The PDK used here is ASAP7 with modified .lib files: the timing, capacitance and power values were changed, while the .lef, .gds and wire RC files are unchanged. All results below are for the modified .lib, and differ from what the original PDK gives.

<file path="config.mk">
export PLATFORM = asap7
export DESIGN_NAME = fade_sequencer
export DESIGN_NICKNAME = d
export VERILOG_FILES = /design/src/rtl/fade_pkg.sv /design/src/rtl/fade_rx_check.sv /design/src/rtl/fade_sequencer.sv
export SDC_FILE = /design/constraint.sdc
export NUM_CORES = 1
export LEC_CHECK = 0
export BC_NLDM_LIB_FILES = /design/modified/asap7sc7p5t_AO_RVT_FF_nldm_211120.lib /design/modified/asap7sc7p5t_INVBUF_RVT_FF_nldm_220122.lib /design/modified/asap7sc7p5t_OA_RVT_FF_nldm_211120.lib /design/modified/asap7sc7p5t_SIMPLE_RVT_FF_nldm_211120.lib /design/modified/asap7sc7p5t_SEQ_RVT_FF_nldm_220123.lib
export BUFFER_PORTS_ARGS = -buffer_cell BUFx2_ASAP7_75t_R
export CAP_MARGIN = 10
export CORE_UTILIZATION = 30
export CORNER = BC
export DETAILED_ROUTE_END_ITERATION = 8
export PLACE_DENSITY_LB_ADDON = 0.15
export SETUP_SLACK_MARGIN = 10.0
export SYNTH_ARGS = -nofsm -noshare
export SYNTH_HDL_FRONTEND = slang
export SYNTH_HIERARCHICAL = 1
export SYNTH_MINIMUM_KEEP_SIZE = 0
export SYNTH_SLANG_ARGS = --single-unit
</file>
<file path="constraint.sdc">
# times in ps, capacitances in fF
create_clock -name clk -period 390 [get_ports clk]
set_input_delay 97.5 -clock clk [delete_from_list [all_inputs] [get_ports clk]]
set_output_delay 97.5 -clock clk [all_outputs]
set_load 1 [all_outputs]
</file>
<file path="src/rtl/fade_pkg.sv">
// Shared types and constants for the fading-channel frame scheduler.
package fade_pkg;

    typedef enum logic [1:0] {
        IDLE  = 2'd0,
        START = 2'd1,
        RUN   = 2'd2,
        HOLD  = 2'd3
    } fseq_state_t;

    localparam int FADE_M          = 8;
    localparam int FADE_N          = 32;
    localparam int FADE_TW         = 25;
    localparam int FADE_MIN_PERIOD = FADE_M * FADE_N + 16;

endpackage

</file>
<file path="src/rtl/fade_rx_check.sv">
// Tracks the fader output stream: channel order, per-frame count, frame completion and sequence errors.
module fade_rx_check
    import fade_pkg::*;
#(
    parameter int N = FADE_N
) (
    input  logic        clk,
    input  logic        resetn,
    input  logic        clr_cnt,
    input  logic        in_run,
    input  logic        clr_status,
    input  logic        dv,
    input  logic [4:0]  chan,
    output logic        rx_last,
    output logic        frame_done,
    output logic        seq_err,
    output logic [15:0] frame_count
);

    localparam int CW = $clog2(N + 1);

    logic [CW-1:0] rx_cnt;
    logic [4:0]    exp_chan;
    logic          err_set;

    // The fader walks channels downward, so the N-th output carries channel 0.
    assign rx_last = in_run && dv && (rx_cnt == CW'(N - 1));
    assign err_set = dv && (!in_run || (chan != exp_chan));

    always_ff @(posedge clk or negedge resetn) begin
        if (!resetn) begin
            rx_cnt      <= '0;
            exp_chan    <= 5'(N - 1);
            frame_done  <= 1'b0;
            seq_err     <= 1'b0;
            frame_count <= '0;
        end else begin
            if (clr_cnt) begin
                rx_cnt   <= '0;
                exp_chan <= 5'(N - 1);
            end else if (in_run && dv) begin
                rx_cnt   <= rx_cnt + 1'b1;
                exp_chan <= exp_chan - 1'b1;
            end

            frame_done <= rx_last;

            if (err_set)
                seq_err <= 1'b1;
            else if (clr_status)
                seq_err <= 1'b0;

            if (clr_status)
                frame_count <= '0;
            else if (rx_last)
                frame_count <= frame_count + 16'd1;
        end
    end

endmodule

</file>
<file path="src/rtl/fade_sequencer.sv">
// Frame scheduler: issues periodic fader starts with an advancing time index and supervises each sweep.
//
//   state | meaning
//   IDLE  | waiting for enable
//   START | one-cycle start pulse, time index latched, period counter loaded
//   RUN   | collecting the N fader outputs of this frame
//   HOLD  | frame complete, waiting out the rest of the period
module fade_sequencer
    import fade_pkg::*;
#(
    parameter int M          = FADE_M,
    parameter int N          = FADE_N,
    parameter int TW         = FADE_TW,
    parameter int PW         = 16,
    parameter int MIN_PERIOD = M * N + 16
) (
    input  logic          clk,
    input  logic          resetn,
    input  logic          enable,
    input  logic [PW-1:0] period,
    input  logic [TW-1:0] t_step,
    input  logic          load_t,
    input  logic [TW-1:0] t_load_val,
    input  logic          clr_status,
    output logic          fader_start,
    output logic [TW-1:0] fader_t_index,
    input  logic          fader_dv,
    input  logic [4:0]    fader_chan,
    output logic          frame_done,
    output logic [15:0]   frame_count,
    output logic          timeout,
    output logic          seq_err,
    output logic          busy
);

    fseq_state_t   state_q, state_d, rearm;
    logic [PW-1:0] cnt;
    logic [PW-1:0] p_eff;
    logic [TW-1:0] t_cur;
    logic [TW-1:0] t_idx_q;
    logic [TW-1:0] start_val;
    logic          tc;
    logic          timeout_set;
    logic          rx_last;
    logic          in_start;
    logic          in_run;

    assign in_start  = (state_q == START);
    assign in_run    = (state_q == RUN);
    assign p_eff     = (period < PW'(MIN_PERIOD)) ? PW'(MIN_PERIOD) : period;
    // Counter is loaded with P-1 in START; expiring at 1 puts the next START exactly P cycles later.
    assign tc        = (cnt == PW'(1));
    assign start_val = load_t ? t_load_val : t_cur;
    assign rearm     = enable ? START : IDLE;

    assign fader_start   = in_start;
    assign fader_t_index = in_start ? start_val : t_idx_q;
    assign busy          = (state_q != IDLE);

    always_comb begin
        state_d     = state_q;
        timeout_set = 1'b0;
        unique case (state_q)
            IDLE:  if (enable) state_d = START;
            START: state_d = RUN;
            RUN: begin
                if (rx_last) begin
                    state_d = tc ? rearm : HOLD;
                end else if (tc) begin
                    timeout_set = 1'b1;
                    state_d     = rearm;
                end
            end
            HOLD:  if (tc) state_d = rearm;
            default: state_d = IDLE;
        endcase
    end

    always_ff @(posedge clk or negedge resetn) begin
        if (!resetn) begin
            state_q <= IDLE;
            cnt     <= '0;
            t_cur   <= '0;
            t_idx_q <= '0;
            timeout <= 1'b0;
        end else begin
            state_q <= state_d;

            if (in_start) begin
                cnt     <= p_eff - 1'b1;
                t_cur   <= start_val + t_step;
                t_idx_q <= start_val;
            end else begin
                if (load_t)
                    t_cur <= t_load_val;
                if ((state_q == RUN || state_q == HOLD) && cnt != '0)
                    cnt <= cnt - 1'b1;
            end

            if (timeout_set)
                timeout <= 1'b1;
            else if (clr_status)
                timeout <= 1'b0;
        end
    end

    fade_rx_check #(.N(N)) u_rx_check (
        .clk         (clk),
        .resetn      (resetn),
        .clr_cnt     (in_start),
        .in_run      (in_run),
        .clr_status  (clr_status),
        .dv          (fader_dv),
        .chan        (fader_chan),
        .rx_last     (rx_last),
        .frame_done  (frame_done),
        .seq_err     (seq_err),
        .frame_count (frame_count)
    );

endmodule

</file>
<file path="asap7_excerpts/config.mk">
# Excerpt of asap7/config.mk
# A value set with ?= is a default, which the design's own settings replace.
export DONT_USE_CELLS          = *x1p*_ASAP7* *xp*_ASAP7*
export DONT_USE_CELLS          += SDF* ICG*
export PLACE_DENSITY ?= 0.60
export MIN_ROUTING_LAYER       ?= M2
export MIN_CLK_ROUTING_LAYER   ?= M4
export MAX_ROUTING_LAYER       ?= M7
</file>
<file path="asap7_excerpts/tech.lef">
# Excerpt of asap7/lef/asap7_tech_1x_201209.lef
LAYER M1
  TYPE ROUTING ;
  DIRECTION VERTICAL ;
  PITCH 0.036 ;
  WIDTH 0.018 ;
END M1
LAYER M2
  TYPE ROUTING ;
  DIRECTION HORIZONTAL ;
  WIDTH 0.018 ;
  PITCH 0.045 0.036 ;
END M2
LAYER M3
  TYPE ROUTING ;
  DIRECTION VERTICAL ;
  PITCH 0.036 ;
  WIDTH 0.018 ;
END M3
LAYER M4
  TYPE ROUTING ;
  DIRECTION HORIZONTAL ;
  PITCH 0.048 ;
  WIDTH 0.024 ;
END M4
LAYER M5
  TYPE ROUTING ;
  DIRECTION VERTICAL ;
  PITCH 0.048 ;
  WIDTH 0.024 ;
END M5
LAYER M6
  TYPE ROUTING ;
  DIRECTION HORIZONTAL ;
  PITCH 0.064 ;
  WIDTH 0.032 ;
END M6
LAYER M7
  TYPE ROUTING ;
  DIRECTION VERTICAL ;
  PITCH 0.064 ;
  WIDTH 0.032 ;
  TYPE ROUTING ;
  DIRECTION VERTICAL ;
END M7
# Excerpt of asap7/lef/asap7sc7p5t_28_R_1x_220121a.lef
SITE asap7sc7p5t
  CLASS CORE ;
  SIZE 0.054 BY 0.270 ;
END asap7sc7p5t
</file>
<file path="asap7_excerpts/setRC.tcl">
# Excerpt of asap7/setRC.tcl
# Resistance in kohm and capacitance in fF, per um of wire. Final timing uses extracted values instead.
set_layer_rc -layer M2 -resistance 4.62311E-02 -capacitance 1.84542E-01
set_layer_rc -layer M3 -resistance 3.63251E-02 -capacitance 1.53955E-01
set_layer_rc -layer M4 -resistance 2.03083E-02 -capacitance 1.89434E-01
set_layer_rc -layer M5 -resistance 1.93005E-02 -capacitance 1.71593E-01
set_layer_rc -layer M6 -resistance 1.18619E-02 -capacitance 1.76146E-01
set_layer_rc -layer M7 -resistance 1.25311E-02 -capacitance 1.47030E-01
set_wire_rc -signal -resistance 3.23151E-02 -capacitance 1.73323E-01
set_wire_rc -clock -resistance 5.13971E-02 -capacitance 1.44549E-01
</file>
<file path="asap7_excerpts/modified/cells.lib">
/* modified .lib: these are not the original PDK's values */
/* An excerpt, not the whole library; the values are the modified ones that the flow read. It holds,
   for a selection of cell families, the type with the most total area after synthesis of the first
   run. It also covers part of the worst setup path after synthesis of the first run. Delay tables
   are given for some arcs of that path, cut to the rows and columns near its slews and loads. Where
   several tables fit an arc's edges, the slowest sets its delay; tables that set no delay on this
   path are left out. Further tables are examples, with their first few index points only. All files
   have the units and conditions of the first. Everything else is left out. */
/* /design/modified/asap7sc7p5t_AO_RVT_FF_nldm_211120.lib (modified) */
library (asap7sc7p5t_AO_RVT_FF_nldm_211120) {
  delay_model : table_lookup;
  capacitive_load_unit (1,ff);
  leakage_power_unit : "1pW";
  time_unit : "1ps";
  voltage_unit : "1V";
  nom_voltage : 0.77;
  lu_table_template (delay_template_7x7_x1) {
    variable_1 : input_net_transition;
    variable_2 : total_output_net_capacitance;
  }
  cell (AO21x1_ASAP7_75t_R) {
    area : 0.08748;
    leakage_power () {
      value : 81.1949;
    }
    pin (Y) {
      direction : output;
      function : "(A1 * A2) + (B)";
    }
    pin (A1) {
      direction : input;
      capacitance : 0.644808;
      rise_capacitance : 0.644808;
      fall_capacitance : 0.636061;
    }
    pin (A2) {
      direction : input;
      capacitance : 0.65954;
      rise_capacitance : 0.65954;
      fall_capacitance : 0.659361;
    }
    pin (B) {
      direction : input;
      capacitance : 0.659842;
      rise_capacitance : 0.651891;
      fall_capacitance : 0.659842;
    }
  }
  cell (AO31x2_ASAP7_75t_R) {
    area : 0.23328;
    pin (Y) {
      direction : output;
      function : "(A1 * A2 * A3) + (B)";
      timing () {
        related_pin : "B";
        timing_sense : positive_unate;
        timing_type : combinational;
        when : "(A1 * A2 * !A3)";
        cell_fall (delay_template_7x7_x1) {
          index_1 ("5, 10");
          index_2 ("1.44, 2.88");
          values ( \
            "11.9096, 13.747", \
            "13.1231, 15.0207" \
          );
        }
      }
    }
    pin (A1) {
      direction : input;
      capacitance : 1.28607;
      rise_capacitance : 1.26905;
      fall_capacitance : 1.28607;
    }
    pin (A2) {
      direction : input;
      capacitance : 1.20398;
      rise_capacitance : 1.20398;
      fall_capacitance : 1.20227;
    }
    pin (A3) {
      direction : input;
      capacitance : 1.1935;
      rise_capacitance : 1.1935;
      fall_capacitance : 1.19187;
    }
    pin (B) {
      direction : input;
      capacitance : 1.03581;
      rise_capacitance : 1.03581;
      fall_capacitance : 1.0351;
    }
  }
}
/* /design/modified/asap7sc7p5t_INVBUF_RVT_FF_nldm_220122.lib (modified) */
library (asap7sc7p5t_INVBUF_RVT_FF_nldm_211120) {
  lu_table_template (delay_template_7x7_x1) {
    variable_1 : input_net_transition;
    variable_2 : total_output_net_capacitance;
  }
  cell (BUFx2_ASAP7_75t_R) {
    area : 0.0729;
    leakage_power () {
      value : 121.77;
    }
    pin (Y) {
      direction : output;
      function : "A";
    }
    pin (A) {
      direction : input;
      capacitance : 0.588583;
      rise_capacitance : 0.588583;
      fall_capacitance : 0.58824;
    }
  }
  cell (BUFx6f_ASAP7_75t_R) {
    area : 0.1458;
    pin (Y) {
      direction : output;
      function : "A";
      timing () {
        related_pin : "A";
        timing_sense : positive_unate;
        timing_type : combinational;
        cell_rise (delay_template_7x7_x1) {
          index_1 ("5, 10, 20");
          index_2 ("5.76, 11.52");
          values ( \
            "12.7495, 15.6576", \
            "14.3008, 17.1837", \
            "16.8301, 19.7255" \
          );
        }
      }
    }
    pin (A) {
      direction : input;
      capacitance : 1.35982;
      rise_capacitance : 1.35982;
      fall_capacitance : 1.35621;
    }
  }
  cell (INVx1_ASAP7_75t_R) {
    area : 0.04374;
    leakage_power () {
      value : 31.3116;
    }
    pin (Y) {
      direction : output;
      function : "!A";
    }
    pin (A) {
      direction : input;
      capacitance : 0.464927;
      rise_capacitance : 0.464901;
      fall_capacitance : 0.464927;
    }
  }
  cell (INVx5_ASAP7_75t_R) {
    area : 0.10206;
    pin (Y) {
      direction : output;
      function : "!A";
      timing () {
        related_pin : "A";
        timing_sense : negative_unate;
        timing_type : combinational;
        cell_fall (delay_template_7x7_x1) {
          index_1 ("5, 10, 20");
          index_2 ("2.88, 5.76, 11.52, 23.04");
          values ( \
            "2.53482, 3.37052, 4.99364, 8.20153", \
            "3.12273, 4.18768, 5.89068, 9.07644", \
            "3.89238, 5.32159, 7.51902, 10.9793" \
          );
        }
      }
    }
    pin (A) {
      direction : input;
      capacitance : 2.19533;
      rise_capacitance : 2.19533;
      fall_capacitance : 2.19105;
    }
  }
}
/* /design/modified/asap7sc7p5t_OA_RVT_FF_nldm_211120.lib (modified) */
library (asap7sc7p5t_OA_RVT_FF_nldm_211120) {
  lu_table_template (delay_template_7x7_x1) {
    variable_1 : input_net_transition;
    variable_2 : total_output_net_capacitance;
  }
  cell (OAI21x1_ASAP7_75t_R) {
    area : 0.11664;
    leakage_power () {
      value : 101.648;
    }
    pin (Y) {
      direction : output;
      function : "(!A1 * !A2) + (!B)";
      timing () {
        related_pin : "A1";
        timing_sense : negative_unate;
        timing_type : combinational;
        cell_rise (delay_template_7x7_x1) {
          index_1 ("5, 10, 20");
          index_2 ("0.72, 1.44, 2.88");
          values ( \
            "4.57446, 5.72402, 7.9482", \
            "5.47771, 6.60924, 8.84022", \
            "6.98514, 8.3847, 10.7745" \
          );
        }
      }
    }
    pin (A1) {
      direction : input;
      capacitance : 1.00376;
      rise_capacitance : 1.00376;
      fall_capacitance : 0.992185;
    }
    pin (A2) {
      direction : input;
      capacitance : 0.873925;
      rise_capacitance : 0.872864;
      fall_capacitance : 0.873925;
    }
    pin (B) {
      direction : input;
      capacitance : 1.1169;
      rise_capacitance : 1.1164;
      fall_capacitance : 1.1169;
    }
  }
}
/* /design/modified/asap7sc7p5t_SIMPLE_RVT_FF_nldm_211120.lib (modified) */
library (asap7sc7p5t_SIMPLE_RVT_FF_nldm_250407) {
  lu_table_template (delay_template_7x7) {
    variable_1 : input_net_transition;
    variable_2 : total_output_net_capacitance;
  }
  power_lut_template (power_template_7x7) {
    variable_1 : input_transition_time;
    variable_2 : total_output_net_capacitance;
  }
  cell (AND2x2_ASAP7_75t_R) {
    area : 0.08748;
    cell_leakage_power : 80.4228;
    leakage_power () {
      value : 80.4228;
    }
    pin (Y) {
      direction : output;
      function : "(A * B)";
    }
    pin (A) {
      direction : input;
      capacitance : 0.480698;
      rise_capacitance : 0.480698;
      fall_capacitance : 0.471101;
    }
    pin (B) {
      direction : input;
      capacitance : 0.490459;
      rise_capacitance : 0.489718;
      fall_capacitance : 0.490459;
    }
  }
  cell (AND4x2_ASAP7_75t_R) {
    area : 0.11664;
    pin (Y) {
      direction : output;
      function : "(A * B * C * D)";
      timing () {
        related_pin : "A";
        timing_sense : positive_unate;
        timing_type : combinational;
        cell_rise (delay_template_7x7) {
          index_1 ("5, 10, 20");
          index_2 ("1.44, 2.88");
          values ( \
            "21.458, 24.4065", \
            "22.5166, 25.4617", \
            "24.8898, 27.8293" \
          );
        }
      }
    }
    pin (A) {
      direction : input;
      capacitance : 0.558321;
      rise_capacitance : 0.557403;
      fall_capacitance : 0.558321;
    }
    pin (B) {
      direction : input;
      capacitance : 0.521596;
      rise_capacitance : 0.521596;
      fall_capacitance : 0.512309;
    }
    pin (C) {
      direction : input;
      capacitance : 0.519662;
      rise_capacitance : 0.519662;
      fall_capacitance : 0.510074;
    }
    pin (D) {
      direction : input;
      capacitance : 0.534733;
      rise_capacitance : 0.534733;
      fall_capacitance : 0.52434;
    }
  }
  cell (MAJx2_ASAP7_75t_R) {
    area : 0.13122;
    cell_leakage_power : 88.6966;
    leakage_power () {
      value : 88.6966;
    }
    pin (Y) {
      direction : output;
      function : "(A * B) + (A * C) + (B * C)";
      timing () {
        related_pin : "A";
        timing_sense : positive_unate;
        timing_type : combinational;
        cell_rise (delay_template_7x7) {
          index_1 ("5, 10, 20");
          index_2 ("1.44, 2.88, 5.76");
          values ( \
            "16.4109, 18.9499, 23.2933", \
            "17.8372, 20.3722, 24.7051", \
            "20.6586, 23.1861, 27.5089" \
          );
        }
      }
    }
    pin (A) {
      direction : input;
      capacitance : 0.686493;
      rise_capacitance : 0.686493;
      fall_capacitance : 0.686174;
    }
    pin (B) {
      direction : input;
      capacitance : 1.30073;
      rise_capacitance : 1.28924;
      fall_capacitance : 1.30073;
    }
    pin (C) {
      direction : input;
      capacitance : 1.12014;
      rise_capacitance : 1.11749;
      fall_capacitance : 1.12014;
    }
  }
  cell (NAND2x1_ASAP7_75t_R) {
    area : 0.08748;
    cell_leakage_power : 62.7996;
    leakage_power () {
      value : 62.7996;
    }
    pin (Y) {
      direction : output;
      function : "(!A) + (!B)";
      internal_power () {
        related_pin : "B";
        rise_power (power_template_7x7) {
          index_1 ("5, 10, 20");
          index_2 ("0.72, 1.44, 2.88");
          values ( \
            "0.31856, 0.348289, 0.375491", \
            "0.290546, 0.316339, 0.34634", \
            "0.280642, 0.296072, 0.316773" \
          );
        }
      }
    }
    pin (A) {
      direction : input;
      capacitance : 0.852394;
      rise_capacitance : 0.852394;
      fall_capacitance : 0.825795;
    }
    pin (B) {
      direction : input;
      capacitance : 0.853634;
      rise_capacitance : 0.852363;
      fall_capacitance : 0.853634;
    }
  }
  cell (NAND3x1_ASAP7_75t_R) {
    area : 0.16038;
    pin (Y) {
      direction : output;
      function : "(!A) + (!B) + (!C)";
      timing () {
        related_pin : "B";
        timing_sense : negative_unate;
        timing_type : combinational;
        cell_rise (delay_template_7x7) {
          index_1 ("10, 20");
          index_2 ("0.72, 1.44");
          values ( \
            "7.37542, 8.76901", \
            "9.4741, 11.0191" \
          );
        }
      }
    }
    pin (A) {
      direction : input;
      capacitance : 1.12234;
      rise_capacitance : 1.11885;
      fall_capacitance : 1.12234;
    }
    pin (B) {
      direction : input;
      capacitance : 1.09175;
      rise_capacitance : 1.09175;
      fall_capacitance : 1.05629;
    }
    pin (C) {
      direction : input;
      capacitance : 1.05339;
      rise_capacitance : 1.05339;
      fall_capacitance : 1.01413;
    }
  }
  cell (NOR2x1_ASAP7_75t_R) {
    area : 0.08748;
    cell_leakage_power : 34.4047;
    leakage_power () {
      value : 34.4047;
    }
    pin (Y) {
      direction : output;
      function : "(!A * !B)";
      timing () {
        related_pin : "A";
        timing_sense : negative_unate;
        timing_type : combinational;
        cell_rise (delay_template_7x7) {
          index_1 ("5, 10, 20");
          index_2 ("0.72, 1.44");
          values ( \
            "3.98137, 5.08985", \
            "4.69651, 5.84037", \
            "5.61784, 6.98163" \
          );
        }
      }
    }
    pin (A) {
      direction : input;
      capacitance : 0.740819;
      rise_capacitance : 0.71587;
      fall_capacitance : 0.740819;
    }
    pin (B) {
      direction : input;
      capacitance : 0.750849;
      rise_capacitance : 0.750849;
      fall_capacitance : 0.749516;
    }
  }
  cell (OR2x2_ASAP7_75t_R) {
    area : 0.08748;
    pin (Y) {
      direction : output;
      function : "(A) + (B)";
      timing () {
        related_pin : "A";
        timing_sense : positive_unate;
        timing_type : combinational;
        cell_fall (delay_template_7x7) {
          index_1 ("5, 10, 20");
          index_2 ("1.44, 2.88, 5.76, 11.52");
          values ( \
            "11.1355, 12.7818, 15.5257, 20.3604", \
            "11.9301, 13.575, 16.3225, 21.1613", \
            "13.4275, 15.0731, 17.8175, 22.6651" \
          );
        }
      }
    }
    pin (A) {
      direction : input;
      capacitance : 0.447813;
      rise_capacitance : 0.437979;
      fall_capacitance : 0.447813;
    }
    pin (B) {
      direction : input;
      capacitance : 0.446193;
      rise_capacitance : 0.446193;
      fall_capacitance : 0.445747;
    }
  }
  cell (OR3x1_ASAP7_75t_R) {
    area : 0.08748;
    cell_leakage_power : 81.5435;
    leakage_power () {
      value : 81.5435;
    }
    pin (Y) {
      direction : output;
      function : "(A) + (B) + (C)";
    }
    pin (A) {
      direction : input;
      capacitance : 0.509882;
      rise_capacitance : 0.509882;
      fall_capacitance : 0.508924;
    }
    pin (B) {
      direction : input;
      capacitance : 0.478286;
      rise_capacitance : 0.469139;
      fall_capacitance : 0.478286;
    }
    pin (C) {
      direction : input;
      capacitance : 0.504089;
      rise_capacitance : 0.493867;
      fall_capacitance : 0.504089;
    }
  }
  cell (TIEHIx1_ASAP7_75t_R) {
    area : 0.04374;
    cell_leakage_power : 0.67458;
    leakage_power () {
      value : 0.67458;
    }
    pin (H) {
      direction : output;
      function : "1";
    }
  }
  cell (XNOR2x2_ASAP7_75t_R) {
    area : 0.16038;
    cell_leakage_power : 180.607;
    leakage_power () {
      value : 180.607;
    }
    pin (Y) {
      direction : output;
      function : "(A * B) + (!A * !B)";
      timing () {
        related_pin : "A";
        timing_sense : non_unate;
        timing_type : combinational;
        cell_rise (delay_template_7x7) {
          index_1 ("5, 10");
          index_2 ("1.44, 2.88, 5.76");
          values ( \
            "18.6618, 20.7024, 24.3662", \
            "19.7016, 21.7472, 25.4072" \
          );
        }
      }
      internal_power () {
        related_pin : "B";
        rise_power (power_template_7x7) {
          index_1 ("5, 10");
          index_2 ("1.44, 2.88");
          values ( \
            "1.20438, 1.22339", \
            "1.19288, 1.21075" \
          );
        }
      }
    }
    pin (A) {
      direction : input;
      capacitance : 0.974016;
      rise_capacitance : 0.968247;
      fall_capacitance : 0.974016;
    }
    pin (B) {
      direction : input;
      capacitance : 0.912906;
      rise_capacitance : 0.912906;
      fall_capacitance : 0.826395;
    }
  }
}
/* /design/modified/asap7sc7p5t_SEQ_RVT_FF_nldm_220123.lib (modified) */
library (asap7sc7p5t_SEQ_RVT_FF_nldm_220123) {
  lu_table_template (delay_template_7x7) {
    variable_1 : input_net_transition;
    variable_2 : total_output_net_capacitance;
  }
  power_lut_template (passive_power_template_7x1) {
    variable_1 : input_transition_time;
  }
  cell (DFFASRHQNx1_ASAP7_75t_R) {
    area : 0.37908;
    leakage_power () {
      value : 183.044;
    }
    pin (QN) {
      direction : output;
      function : "IQN";
      timing () {
        related_pin : "CLK";
        timing_sense : non_unate;
        timing_type : rising_edge;
        cell_rise (delay_template_7x7) {
          index_1 ("5, 10, 20");
          index_2 ("0.72, 1.44");
          values ( \
            "20.3191, 22.2617", \
            "21.1525, 23.1006", \
            "22.6417, 24.5901" \
          );
        }
      }
    }
    pin (CLK) {
      direction : input;
      capacitance : 0.432711;
      rise_capacitance : 0.432711;
      fall_capacitance : 0.432544;
      internal_power () {
        when : "(!D * !RESETN * !SETN * !QN)";
        rise_power (passive_power_template_7x1) {
          index_1 ("5, 10, 20");
          values ( \
            "0.43485, 0.428558, 0.422464" \
          );
        }
      }
    }
    pin (D) {
      direction : input;
      capacitance : 0.536149;
      rise_capacitance : 0.536149;
      fall_capacitance : 0.533639;
    }
    pin (RESETN) {
      direction : input;
      capacitance : 0.690502;
      rise_capacitance : 0.690502;
      fall_capacitance : 0.688261;
    }
    pin (SETN) {
      direction : input;
      capacitance : 1.00144;
      rise_capacitance : 0.999415;
      fall_capacitance : 1.00144;
    }
    ff (IQN,IQNN) {
      clear : "!SETN";
      clocked_on : "CLK";
      next_state : "!D";
      preset : "!RESETN";
    }
  }
}
</file>
Results with the modified .lib:
### Yosys cells after proc, flatten, opt, wreduce, memory -nomap -nowiden

Cells that the tools add are included.

* bits in registers: 98
* bits of input ports: 77

* $add $sub $neg: 6
* order comparisons: 1
* equality and inequality tests: 7
* muxes and demuxes: 24
* reduce and logical (&&, ||, !) cells: 15

Operators with widths (number)
* 2-to-1 mux 16 bit: 5
* 2-to-1 mux 25 bit: 3
* subtractor 16 x 1 -> 16 bit (second input constant): 2
* adder 25 bit: 1
* adder 16 x 1 -> 16 bit (second input constant): 1
* == test 16 x 1 -> 1 bit (second input constant): 1
* < comparator 16 x 9 -> 1 bit (second input constant): 1
* nonzero test 16 bit: 1
* 2-to-1 mux 6 bit: 2
* nonzero test 2 bit: 6
* 2-to-1 mux 5 bit: 2
* 2-to-1 mux 2 bit: 4
* one-hot mux 2 bit (4 select lines): 1
* 2-to-1 mux 1 bit: 7
* adder 6 x 1 -> 6 bit (second input constant): 1
* == test 6 x 5 -> 1 bit (second input constant): 1
* inequality test 5 bit: 1
* subtractor 5 x 1 -> 5 bit (second input constant): 1
* == test 2 bit (second input constant): 2
* logical AND 1 bit: 4
* == test 2 x 1 -> 1 bit (second input constant): 1
* logical NOT 2 bit: 1
* logical OR 1 bit: 2
* inequality test 2 bit (second input constant): 1
* logical NOT 1 bit: 1

### Logic depth before layout (Yosys ltp)

Gate-level depths: netlist of the first run.

* word-level depth: 6
* gate-level depth with buffers: 14
* gate-level depth less buffers: 13

### Cells and area by module

The synthesis of the first run kept the hierarchy.

By module, submodules not included
* fade_sequencer: times used 1, cells each 695, area each 89.857 µm², sequential area each 26.157 µm²
* fade_rx_check: times used 1, cells each 148, area each 22.512 µm², sequential area each 10.993 µm²

### Worst setup path before layout of the first run

OpenSTA, ideal clock, no wires.

* path kind: input-to-reg
* start: input load_t
* end: register t_cur[23]
* data arrival time: 274.3 ps
* data required time: 381.9 ps
* path slack: 107.5 ps
* cell stages on the path: 12
* buffers on the path: 2
* cells stage by stage: BUFx6f > INVx5 > BUFx12f > OR2x2 > AO21x1 > AO22x1 > OR4x1 > AO31x2 > AO21x2 > NAND3x1 > AND4x1 > AND4x2

* cells in the longest elaborated chain, start to end: 3

Ends and longest elaborated chain
* start, declared: line fade_sequencer.sv:22 `input logic load_t,`
* 2-to-1 mux 25 bit (*)
* adder 25 bit: line fade_sequencer.sv:91 `t_cur <= start_val + t_step;`
* 2-to-1 mux 25 bit (*): line fade_sequencer.sv:89 `if (in_start) begin`
* end signal, assigned: line fade_sequencer.sv:91
* end signal, assigned: line fade_sequencer.sv:95 `t_cur <= t_load_val;`
* end, declared: line fade_sequencer.sv:39 `logic [TW-1:0] t_cur;`

Mark *: on every way between the ends. The rest lies on a longest branch, timed or not.
A chain may end at the register's enable or synchronous reset.

### Worst setup path in the final report of the first run

* start: input load_t
* end: output fader_t_index[14]

* cells in the longest elaborated chain, start to end: 2

Ends and longest elaborated chain
* 2-to-1 mux 25 bit (2 in series)
* end, declared: line fade_sequencer.sv:26 `output logic [TW-1:0] fader_t_index,`

No other way between the ends.

### The excerpt's cells in the synthesized netlist of the first run

Instances and area
* DFFASRHQNx1: number 98, total area 37.150 µm²
* XNOR2x2: number 47, total area 7.538 µm²
* NAND2x1: number 78, total area 6.823 µm²
* AO21x1: number 76, total area 6.648 µm²
* AND2x2: number 59, total area 5.161 µm²
* OR3x1: number 48, total area 4.199 µm²
* NOR2x1: number 40, total area 3.499 µm²
* OAI21x1: number 28, total area 3.266 µm²
* INVx1: number 69, total area 3.018 µm²
* MAJx2: number 23, total area 3.018 µm²
* OR2x2: number 28, total area 2.449 µm²
* BUFx2: number 25, total area 1.822 µm²
* NAND3x1: number 8, total area 1.283 µm²
* AO31x2: number 5, total area 1.166 µm²
* BUFx6f: number 3, total area 0.437 µm²
* AND4x2: number 1, total area 0.117 µm²
* INVx5: number 1, total area 0.102 µm²
* TIEHIx1: number 2, total area 0.087 µm²
* other types (31): number 204, total area 24.582 µm²
* all cells: number 843, total area 112.368 µm²

### Worst setup path after synthesis of the first run, arc by arc

OpenSTA, ideal clock, no wires.

* path kind: input-to-reg
* input arrival: 97.5 ps

Arc by arc
* BUFx6f: pins A -> Y, edge in and out rise -> rise, input transition 0.0 ps, output load 7.26 fF, arc delay 12.0 ps
* INVx5: pins A -> Y, edge in and out rise -> fall, input transition 10.5 ps, output load 8.84 fF, arc delay 5.2 ps
* BUFx12f: pins A -> Y, edge in and out fall -> fall, input transition 6.8 ps, output load 5.89 fF, arc delay 12.7 ps
* OR2x2: pins A -> Y, edge in and out fall -> fall, input transition 6.5 ps, output load 3.71 fF, arc delay 13.8 ps
* AO21x1: pins A1 -> Y, edge in and out fall -> fall, input transition 9.1 ps, output load 2.03 fF, arc delay 15.8 ps
* AO22x1: pins A1 -> Y, edge in and out fall -> fall, input transition 10.9 ps, output load 3.52 fF, arc delay 22.7 ps
* OR4x1: pins D -> Y, edge in and out fall -> fall, input transition 17.5 ps, output load 1.04 fF, arc delay 19.2 ps
* AO31x2: pins B -> Y, edge in and out fall -> fall, input transition 7.8 ps, output load 1.11 fF, arc delay 12.1 ps
* AO21x2: pins A1 -> Y, edge in and out fall -> fall, input transition 5.0 ps, output load 3.23 fF, arc delay 16.8 ps
* NAND3x1: pins B -> Y, edge in and out fall -> rise, input transition 10.2 ps, output load 0.54 fF, arc delay 7.1 ps
* AND4x1: pins D -> Y, edge in and out rise -> rise, input transition 9.0 ps, output load 0.56 fF, arc delay 19.2 ps
* AND4x2: pins A -> Y, edge in and out rise -> rise, input transition 8.5 ps, output load 0.54 fF, arc delay 20.3 ps

* data arrival time: 274.3 ps
* data required time: 381.9 ps
* path slack: 107.5 ps

Results with the modified .lib:
==> flow_summary.toml, run 1 <==
[run_status]
status = "complete, no violations"

[min_path]
worstHoldStart = "t_idx_q[5]"
hold_path_class = "register to register"

[synth]
yosysMostFrequentCell = "DFFASRHQNx1"
netlist_area_sq_um = 112
async_reset_ff_share_pct = 100
synth_cells = 843
yosysUniqueCellTypes = 49
yosys.area.top_type_share_pct = 33.1
synth_ff_type = "DFFASRHQNx1"
synth_common_cells = "DFFASRHQNx1 (98), NAND2x1 (78), AO21x1 (76)"
synthTopCellsByArea = "DFFASRHQNx1 (33%), XNOR2x2 (6.7%), NAND2x1 (6.1%)"
syn_area_per_cell_sq_um = 0.133
ys_seq_area_share_pct = 33.1
ys_ff_latch = 98
yosysTopAreaCell = "DFFASRHQNx1"
yosys_warnings = 33

[critical_path]
endpoint = "fader_t_index[14]"
end_kind = "output pin"
rr_worst_depth = 7
cp_cell_sequence = "BUFx2 > INVx5 > NAND2x1 > AND2x2 > AO21x1 > BUFx2"
r2r_setup_slack_ps = 179
cp_num_cells = 6
cp_data_required_time_ps = 293
max_stage_delay_ps = 30
r2r_end = "cnt[13]"
crit_start = "load_t"
path_max_fanout = 45
start_kind = "input port"
slowest_stage = "BUFx2"
path_buf_inv = 3
cp.arrival_ps = 229
cpMostUsedCell = "BUFx2"
cp_top_family = "buffers and inverters"
r2r-start = "cnt[0]"
criticalPathCategory = "input port to output pin"

[routing]
drc = 0
drt_pre_antenna_iters = 4
wirelength_um = 2660
ant_nets = 0
vias_per_cell = 6.95
vias = 8295
wl_per_cell_um = 2.23
drt_iter0_markers = 171

[sta]
finalClockSkew_ps = 3.72
max_slew_margin_pct = 59.1
rsz0062_at_grt = "false"
fin_setup_tns_ps = 0
timing.final.crit_share_pct = 83.7
fmax_mhz = 3060
worst_pin_slew_ps = 131
fin_crit_ps = 326
finalSetupViolations = 0
hold_viol_final = 0
maxSlewViolCount = 0

[run]
cap_violations = 0

[die]
die_y_um = 21.4
die_area_sq_um = 456
start_util_pct = 30.4
die-width_um = 21.4
core_area_sq_um = 370
rows = 71
io_pins = 123

[place]
port_buffers = 122
gp_congestion = 0.553
dp.cells = 1177
hpwl_um = 2040
postPlaceCellArea_sq_um = 127

[finish]
fin_nets = 1124
instances_no_fill = 1193
fillers = 1916
multi_input_area_sq_um = 69.3
final_util_pct = 35.1
layout-drive-gt1-share_pct = 35.1
regArea_sq_um = 37.1
diodes = 0
synthToLayoutAreaGrowth_pct = 15.4
fin_area_sq_um = 130

[clock_tree]
cts_hold_buffers = 0
clk_latency_ps = 52
clock-sinks = 98
htreeDepth = 3
cts_setup_buffers = 0
cts_root_buf = "BUFx4"
cts_tree = "done"
cts_buffers = 9
cts_max_path_buffers = 2
ctsResizeCount = 0
clk_pin_slew_worst_paths_ps = 20

[power]
vdd_drop_max_v = 0.00265
leakagePower_uw = 0.0762
power.density_nw_per_um2 = 10100
power_uw = 1320

[global_routing]
grt_pass1_wl_um = 4060
grt_max_degree = 46
grt_use_total_pct = 7.09
overflow = 0
grt_pass1_vias = 7707
==> through the flow <==
step | setup slack [ps] | hold WS [ps]
after floorplan | 108 | 19.2
after global placement | 63.7 | 18.9
after detailed placement | 61.3 | 19.1
after CTS | 66.5 | 19.2
after global routing | 49.5 | 20.0
final | 63.5 | 19.0
==> state kept, by name, indices dropped and copies added (netlist names), 2 cells and up <==
name,flops
u_rx_check/exp_chan,5
u_rx_check/frame_count,16
cnt,16
state_q,2
t_cur,25
t_idx_q,25
u_rx_check/rx_cnt,6
==> routing by layer <==
layer / vias up / track usage (%) / wire length [um]
M3: 312 / 14.3 / 1300
M6: 0 / 0 / 0
M5: 0 / 1.99 / 100
M2: 4690 / 15.9 / 1100
M7: - / 0 / 0
M4: 82 / 2.45 / 158
M1: 3211 / - / -
==> cell type report <==
type / instances / share of cell area, %
Timing Repair Buffer: 127 / 7.33
Multi-Input combinational cell: 642 / 53.4
Sequential cell: 98 / 28.6
Clock inverter: 7 / 0.978
Tie cell: 98 / 3.31
Tap cell: 142 / 3.19
Clock buffer: 9 / 0.708
Inverter: 70 / 2.41
==> how the worst min path moves through the flow <==
stage | slack, ps | cells past startpoint | endpoint
finish | 19 | 1 | t_idx_q[5]
global placement | 19 | 1 | t_idx_q[5]
detailed placement | 19 | 1 | t_idx_q[5]
floorplan | 19 | 1 | t_idx_q[6]
global route | 20 | 1 | t_idx_q[5]
CTS | 19 | 1 | t_idx_q[5]
==> report_power, final <==
| group | internal (uW) | switching [uW] | leakage (uW) | total, uW |
|---|---|---|---|---|
| combinational | 269 | 212 | 0.0639 | 481 |
| sequential | 549 | 61.7 | 0.0108 | 611 |
| clock | 88.8 | 135 | 0.00152 | 224 |
==> cell usage in the layout, fill, tap and decap left out, types with 3 or more instances in the layout <==
cell,instances
AND2x2,59
NAND2x1,78
OR4x1,14
XNOR2x1,7
AO22x1,14
BUFx6f,3
AO33x2,3
AO21x1,76
AOI22x1,10
TIEHIx1,98
OR2x2,28
XNOR2x2,47
DFFASRHQNx1,98
OA21x2,20
BUFx2,122
BUFx4,9
AND2x4,5
AO32x1,7
XOR2x2,17
OR3x1,48
MAJx2,23
AND4x1,9
AOI21x1,12
NOR2x1,40
OAI21x1,28
AND3x1,44
OR4x2,3
AO31x2,5
OR5x1,7
AND5x1,6
INVx1,70
OA211x2,7
NAND3x1,8
==> cells by family (layout without fill, tap and decap cells) <==
group / after synthesis / count (layout) / synth area share, %
AND/OR/NAND/NOR: 356 / 356 / 29.5
XOR/XNOR: 71 / 71 / 10.2
flip-flops: 98 / 98 / 33.1
AO/OA/AOI/OAI: 191 / 191 / 19.1
buffers and inverters: 101 / 213 / 5.20
adder cells (fa/ha/maj): 24 / 24 / 2.87
other: 2 / 98 / 0.0779
No activity file was read; power rests on OpenSTA's default activity.
==> inputs of run 2 (changes only) <==
ABC_AREA = 1   (was not set)
clock period = 310 ps   (was 390 ps; I/O delays follow)
Results with the modified .lib:
==> flow_summary.toml, run 2 <==
[run_status]
status = "complete, no violations"

[synth]
yosys.area.top_type_share_pct = 28.3
async_reset_ff_share_pct = 100
ys_ff_latch = 98
yosysMostFrequentCell = "NOR2x1"
netlist_area_sq_um = 131
ys_seq_area_share_pct = 28.3
yosysTopAreaCell = "DFFASRHQNx1"
yosysUniqueCellTypes = 39
yosys_warnings = 33
synth_common_cells = "NOR2x1 (286), INVx1 (216), OAI21x1 (107)"
synthTopCellsByArea = "DFFASRHQNx1 (28%), NOR2x1 (19%), OAI21x1 (9.5%)"
synth_cells = 1112
syn_area_per_cell_sq_um = 0.118
synth_ff_type = "DFFASRHQNx1"

[routing]
vias_per_cell = 5.98
drc = 0
vias = 8871
dr_wl_m3_um = 1370
wirelength_um = 2850
wl_m2_um = 1220
wl_per_cell_um = 1.92
ant_nets = 0
drt_pre_antenna_iters = 4
route.m4.wl_um = 127
drt_iter0_markers = 146

[clock_tree]
cts_hold_buffers = 0
cts_buffers = 9
cts_tree = "done"
htreeDepth = 3
clk_latency_ps = 54
cts_setup_buffers = 0
cts_max_path_buffers = 2
clk_pin_slew_worst_paths_ps = 22
cts_root_buf = "BUFx4"
clock-sinks = 98

[critical_path]
cp_data_required_time_ps = 233
cp_cell_sequence = "INVx1 > NOR2x2 > BUFx6f > NOR2x1 > AO21x1 > BUFx2"
start_kind = "register"
max_stage_delay_ps = 40
end_kind = "output pin"
slowest_stage = "DFFASRHQNx1"
criticalPathCategory = "register to output pin"
path_max_fanout = 21
cp.arrival_ps = 195

[power]
power_frac_comb_pct = 43.0
power_frac_clock_pct = 14.3
vdd_drop_max_v = 0.00400
power.density_nw_per_um2 = 12800
pwr-share-seq_pct = 42.8
switchingPower_uw = 678
power.internal_uw = 1230
switching_share_pct = 35.6
leakagePower_uw = 0.0722

[sta]
hold_viol_final = 0
max_slew_margin_pct = 67.0
fmax_mhz = 3670
maxSlewViolCount = 0
timing.hold.ws_ps = 19.0
rsz0062_at_grt = "false"
worst_pin_slew_ps = 105
finalSetupViolations = 0
timing.final.crit_share_pct = 88.0
fin_setup_tns_ps = 0
finalClockSkew_ps = 4.44
fin_crit_ps = 273
worst_slack_ps = 37.3

[place]
dp.cells = 1467
port_buffers = 122
place_ws_ps = 54.4
hpwl_um = 2300
gp_congestion = 0.538

[finish]
fin_nets = 1402
final_common_cell = "NOR2x1"
top_regs = "t_cur: 25 flops, t_idx_q: 25 flops"
instances_no_fill = 1483
final_cell_mix = "NOR2x1 (285), INVx1 (217), BUFx2 (122), OAI21x1 (107)"
layout-drive-gt1-share_pct = 21.8
fillers = 2293
diodes = 0
synthToLayoutAreaGrowth_pct = 13.4

[min_path]
hold_path_class = "register to register"

[run]
cap_violations = 0

[global_routing]
gr-usage-m4_pct = 2.02
grt_pass1_vias = 8724
overflow = 0
busiest_layer = "M2"
use_m3_pct = 13.5
grt_util_m2_pct = 15.4
grt_use_total_pct = 6.78
grt_max_degree = 34
grt_pass1_wl_um = 4500

[die]
io_pins = 123
rows = 77
die_y_um = 22.9
die_area_sq_um = 526
die-width_um = 22.9
start_util_pct = 30.2
core_area_sq_um = 434
-- run 2: cell count changes in the layout (fill, tap and decap cells not counted), sizes merged, moves of 35 or more --
cell   delta
NOR3     +46
INV     +159
OAI21    +79
OR3      -47
AO21     -35
XNOR2    -52
AND2     -53
NOR2    +290
AND3     -41
-- run 2: stage by stage --
step	area, sq um	utilization (%)	power (uW)
after floorplan	136	-	1490
after CTS	149	34.3	1930
after global placement	147	33.9	1660
after global routing	149	34.3	1990
after detailed placement	147	33.9	1660
final	149	34.3	1900
-- run 2: worst paths after layout --
check | cells after the start | slack [ps] | startpoint | end
worst max-delay path | 6 | 37 | state_q[1] | fader_t_index[12]
worst min-delay path | 1 | 19 | cnt[15] | cnt[15]
worst max register to register | 7 | 128 | state_q[1] | cnt[3]
worst min register to register | 1 | 19 | cnt[15] | cnt[15]
max in group asynchronous | 2 | 192 | resetn | t_cur[13]
min in group asynchronous | 1 | 49 | resetn | cnt[6]
-- run 2: logic make-up after synthesis --
family | after synthesis | share of synthesized area [%]
AOI/OAI and AO/OA | 209 | 17.6
xor gates and xnor gates | 22 | 2.82
adders and majority gates | 1 | 0.155
buffers and inverters | 255 | 10.1
DFF | 98 | 28.3
other | 2 | 0.0666
and+or+nand+nor | 525 | 41.0
-- run 2: repair_timing --
| item | 4_1_cts | 5_1_grt |
|---|---|---|
| setup endpoints to repair | 0 | 18 |
| resized for setup | 0 | 1 |
| endpoints found under the hold margin | 0 | 0 |
-- run 2: cell type report --
cell class	instances	area, sq um	share of cell area [%]
Inverter	228	10.2	6.84
Clock inverter	7	0.991	0.665
Sequential cell	98	37.1	24.9
Timing Repair Buffer	132	10.1	6.79
Tap cell	154	4.49	3.01
Tie cell	98	4.29	2.88
Clock buffer	9	0.919	0.616
Multi-Input combinational cell	757	80.9	54.3
-- run 2: power by group through the flow --
stage	clock network (uW)	registers, uW	logic [uW]
floorplan	0	821	673
global placement	0	831	824
detailed placement	0	831	826
CTS	286	814	829
global route	299	822	873
finish	271	814	818
-- run 2: routing by layer --
layer	vias to the layer above	part of all wire, %
M1	3685	-
M2	4852	43
M3	249	48
M4	85	4.5
M5	0	4.3
M6	0	0
M7	-	0
-- run 2: worst max-delay path: cells and delay by family, from the launching register on --
family / cells / cell delay [ps]
buf+inv: 3 / 54
flops: 1 / 40
simple gates: 2 / 24
compound gates: 1 / 15
==> inputs of run 3 (changes only) <==
CORE_ASPECT_RATIO = 0.9   (was not set)
Results with the modified .lib:
==> flow_summary.toml, run 3 (synthesized netlist as in run 2, its figures left out) <==
[run_status]
status = "complete, no violations"

[sta]
maxSlewViolCount = 0
worst_pin_slew_ps = 109
fmax_mhz = 3750
rsz0062_at_grt = "false"
worst_slack_ps = 43.7
max_slew_margin_pct = 65.9
fin_setup_tns_ps = 0
finalSetupViolations = 0
timing.final.crit_share_pct = 85.9
timing.hold.ws_ps = 19.0
finalClockSkew_ps = 3.08
hold_viol_final = 0
fin_crit_ps = 266

[place]
postPlaceCellArea_sq_um = 147
gp_congestion = 0.530
port_buffers = 122
place_ws_ps = 43.7
hpwl_um = 2210

[routing]
drt_iter0_markers = 158
ant_nets = 0
wirelength_um = 2800
vias_per_cell = 6.04
vias = 8904
wl_per_cell_um = 1.90
drc = 0
drt_pre_antenna_iters = 4

[die]
die_y_um = 21.9
io_pins = 123
start_util_pct = 30.3
rows = 73
die-width_um = 24.1
core_area_sq_um = 434
die_area_sq_um = 526

[clock_tree]
htreeDepth = 3
cts_buffers = 9
cts_hold_buffers = 0
cts_tree = "done"
ctsResizeCount = 0
cts_root_buf = "BUFx8"
clk_latency_ps = 44
clock-sinks = 98
cts_max_path_buffers = 2
clk_pin_slew_worst_paths_ps = 14
cts_setup_buffers = 0

[finish]
fin_area_sq_um = 149
diodes = 0
synthToLayoutAreaGrowth_pct = 13.3
top_regs = "t_cur: 25 flops, t_idx_q: 25 flops"
final_cell_mix = "NOR2x1 (286), INVx1 (217), BUFx2 (122), OAI21x1 (107)"
final_common_cell = "NOR2x1"
layout-drive-gt1-share_pct = 21.7
fin_nets = 1401

[global_routing]
grt_max_degree = 71
grt_pass1_vias = 8748
grt_pass1_wl_um = 4470
grt_use_total_pct = 6.73
overflow = 0

[critical_path]
path_max_fanout = 32
criticalPathCategory = "input port to output pin"
r2r-start = "state_q[1]"
r2r_setup_slack_ps = 137
end_kind = "output pin"
rr_worst_depth = 6
r2r_end = "t_cur[14]"
cp.arrival_ps = 189
start_kind = "input port"
cp_data_required_time_ps = 233

[power]
power_uw = 2000
vdd_drop_max_v = 0.00402
power.density_nw_per_um2 = 13400
leakagePower_uw = 0.0728

[min_path]
hold_path_depth = 1
hold_end = "cnt[15]"
hold_path_class = "register to register"
worstHoldStart = "cnt[15]"

[run]
cap_violations = 0
run 3: final cells by class:
cell class                      instances  area (sq um)
Inverter                              228          10.2
Tie cell                               98          4.29
Clock inverter                          7         0.642
Multi-Input combinational cell        757          80.9
Tap cell                              146          4.26
Sequential cell                        98          37.1
Clock buffer                            9          1.57
Fill cell                            2232           285
Timing Repair Buffer                  131          9.91
run 3: power by group:
group          leakage, uW  switching (uW)  total (uW)  internal, uW
combinational       0.0598             437         817           381
clock              0.00239             174         360           187
sequential          0.0106            76.4         818           742
total               0.0728             687        2000          1310
run 3: layer usage:
| metal | track usage, % | wire [um] |
|---|---|---|
| M5 | 2.16 | 106 |
| M7 | 0 | 0 |
| M2 | 15.7 | 1240 |
| M6 | 0 | 0 |
| M3 | 12.6 | 1270 |
| M4 | 2.51 | 183 |
run 3: metrics by stage:
| step | std cells | util [%] |
|---|---|---|
| CTS | 1474 | 34.3 |
| floorplan | 1208 | - |
| finish | 1474 | 34.3 |
| global route | 1474 | 34.3 |
| global placement | 1458 | 33.8 |
| detailed placement | 1458 | 33.8 |
run 3: critical path, cell delays in order:
cell    delay, ps
BUFx2          25
INVx5          16
NOR2x1         11
AO21x1         13
INVx1           8
AO21x1         14
BUFx2          15
run 3: worst max-delay path by stage:
stage,start,endpoint,cells after the start
after floorplan,load_t,fader_t_index[1],6
after global placement,load_t,fader_t_index[1],7
after CTS,load_t,fader_t_index[1],7
after detailed placement,load_t,fader_t_index[1],7
final,load_t,fader_t_index[1],7
after global routing,state_q[1],fader_t_index[13],6
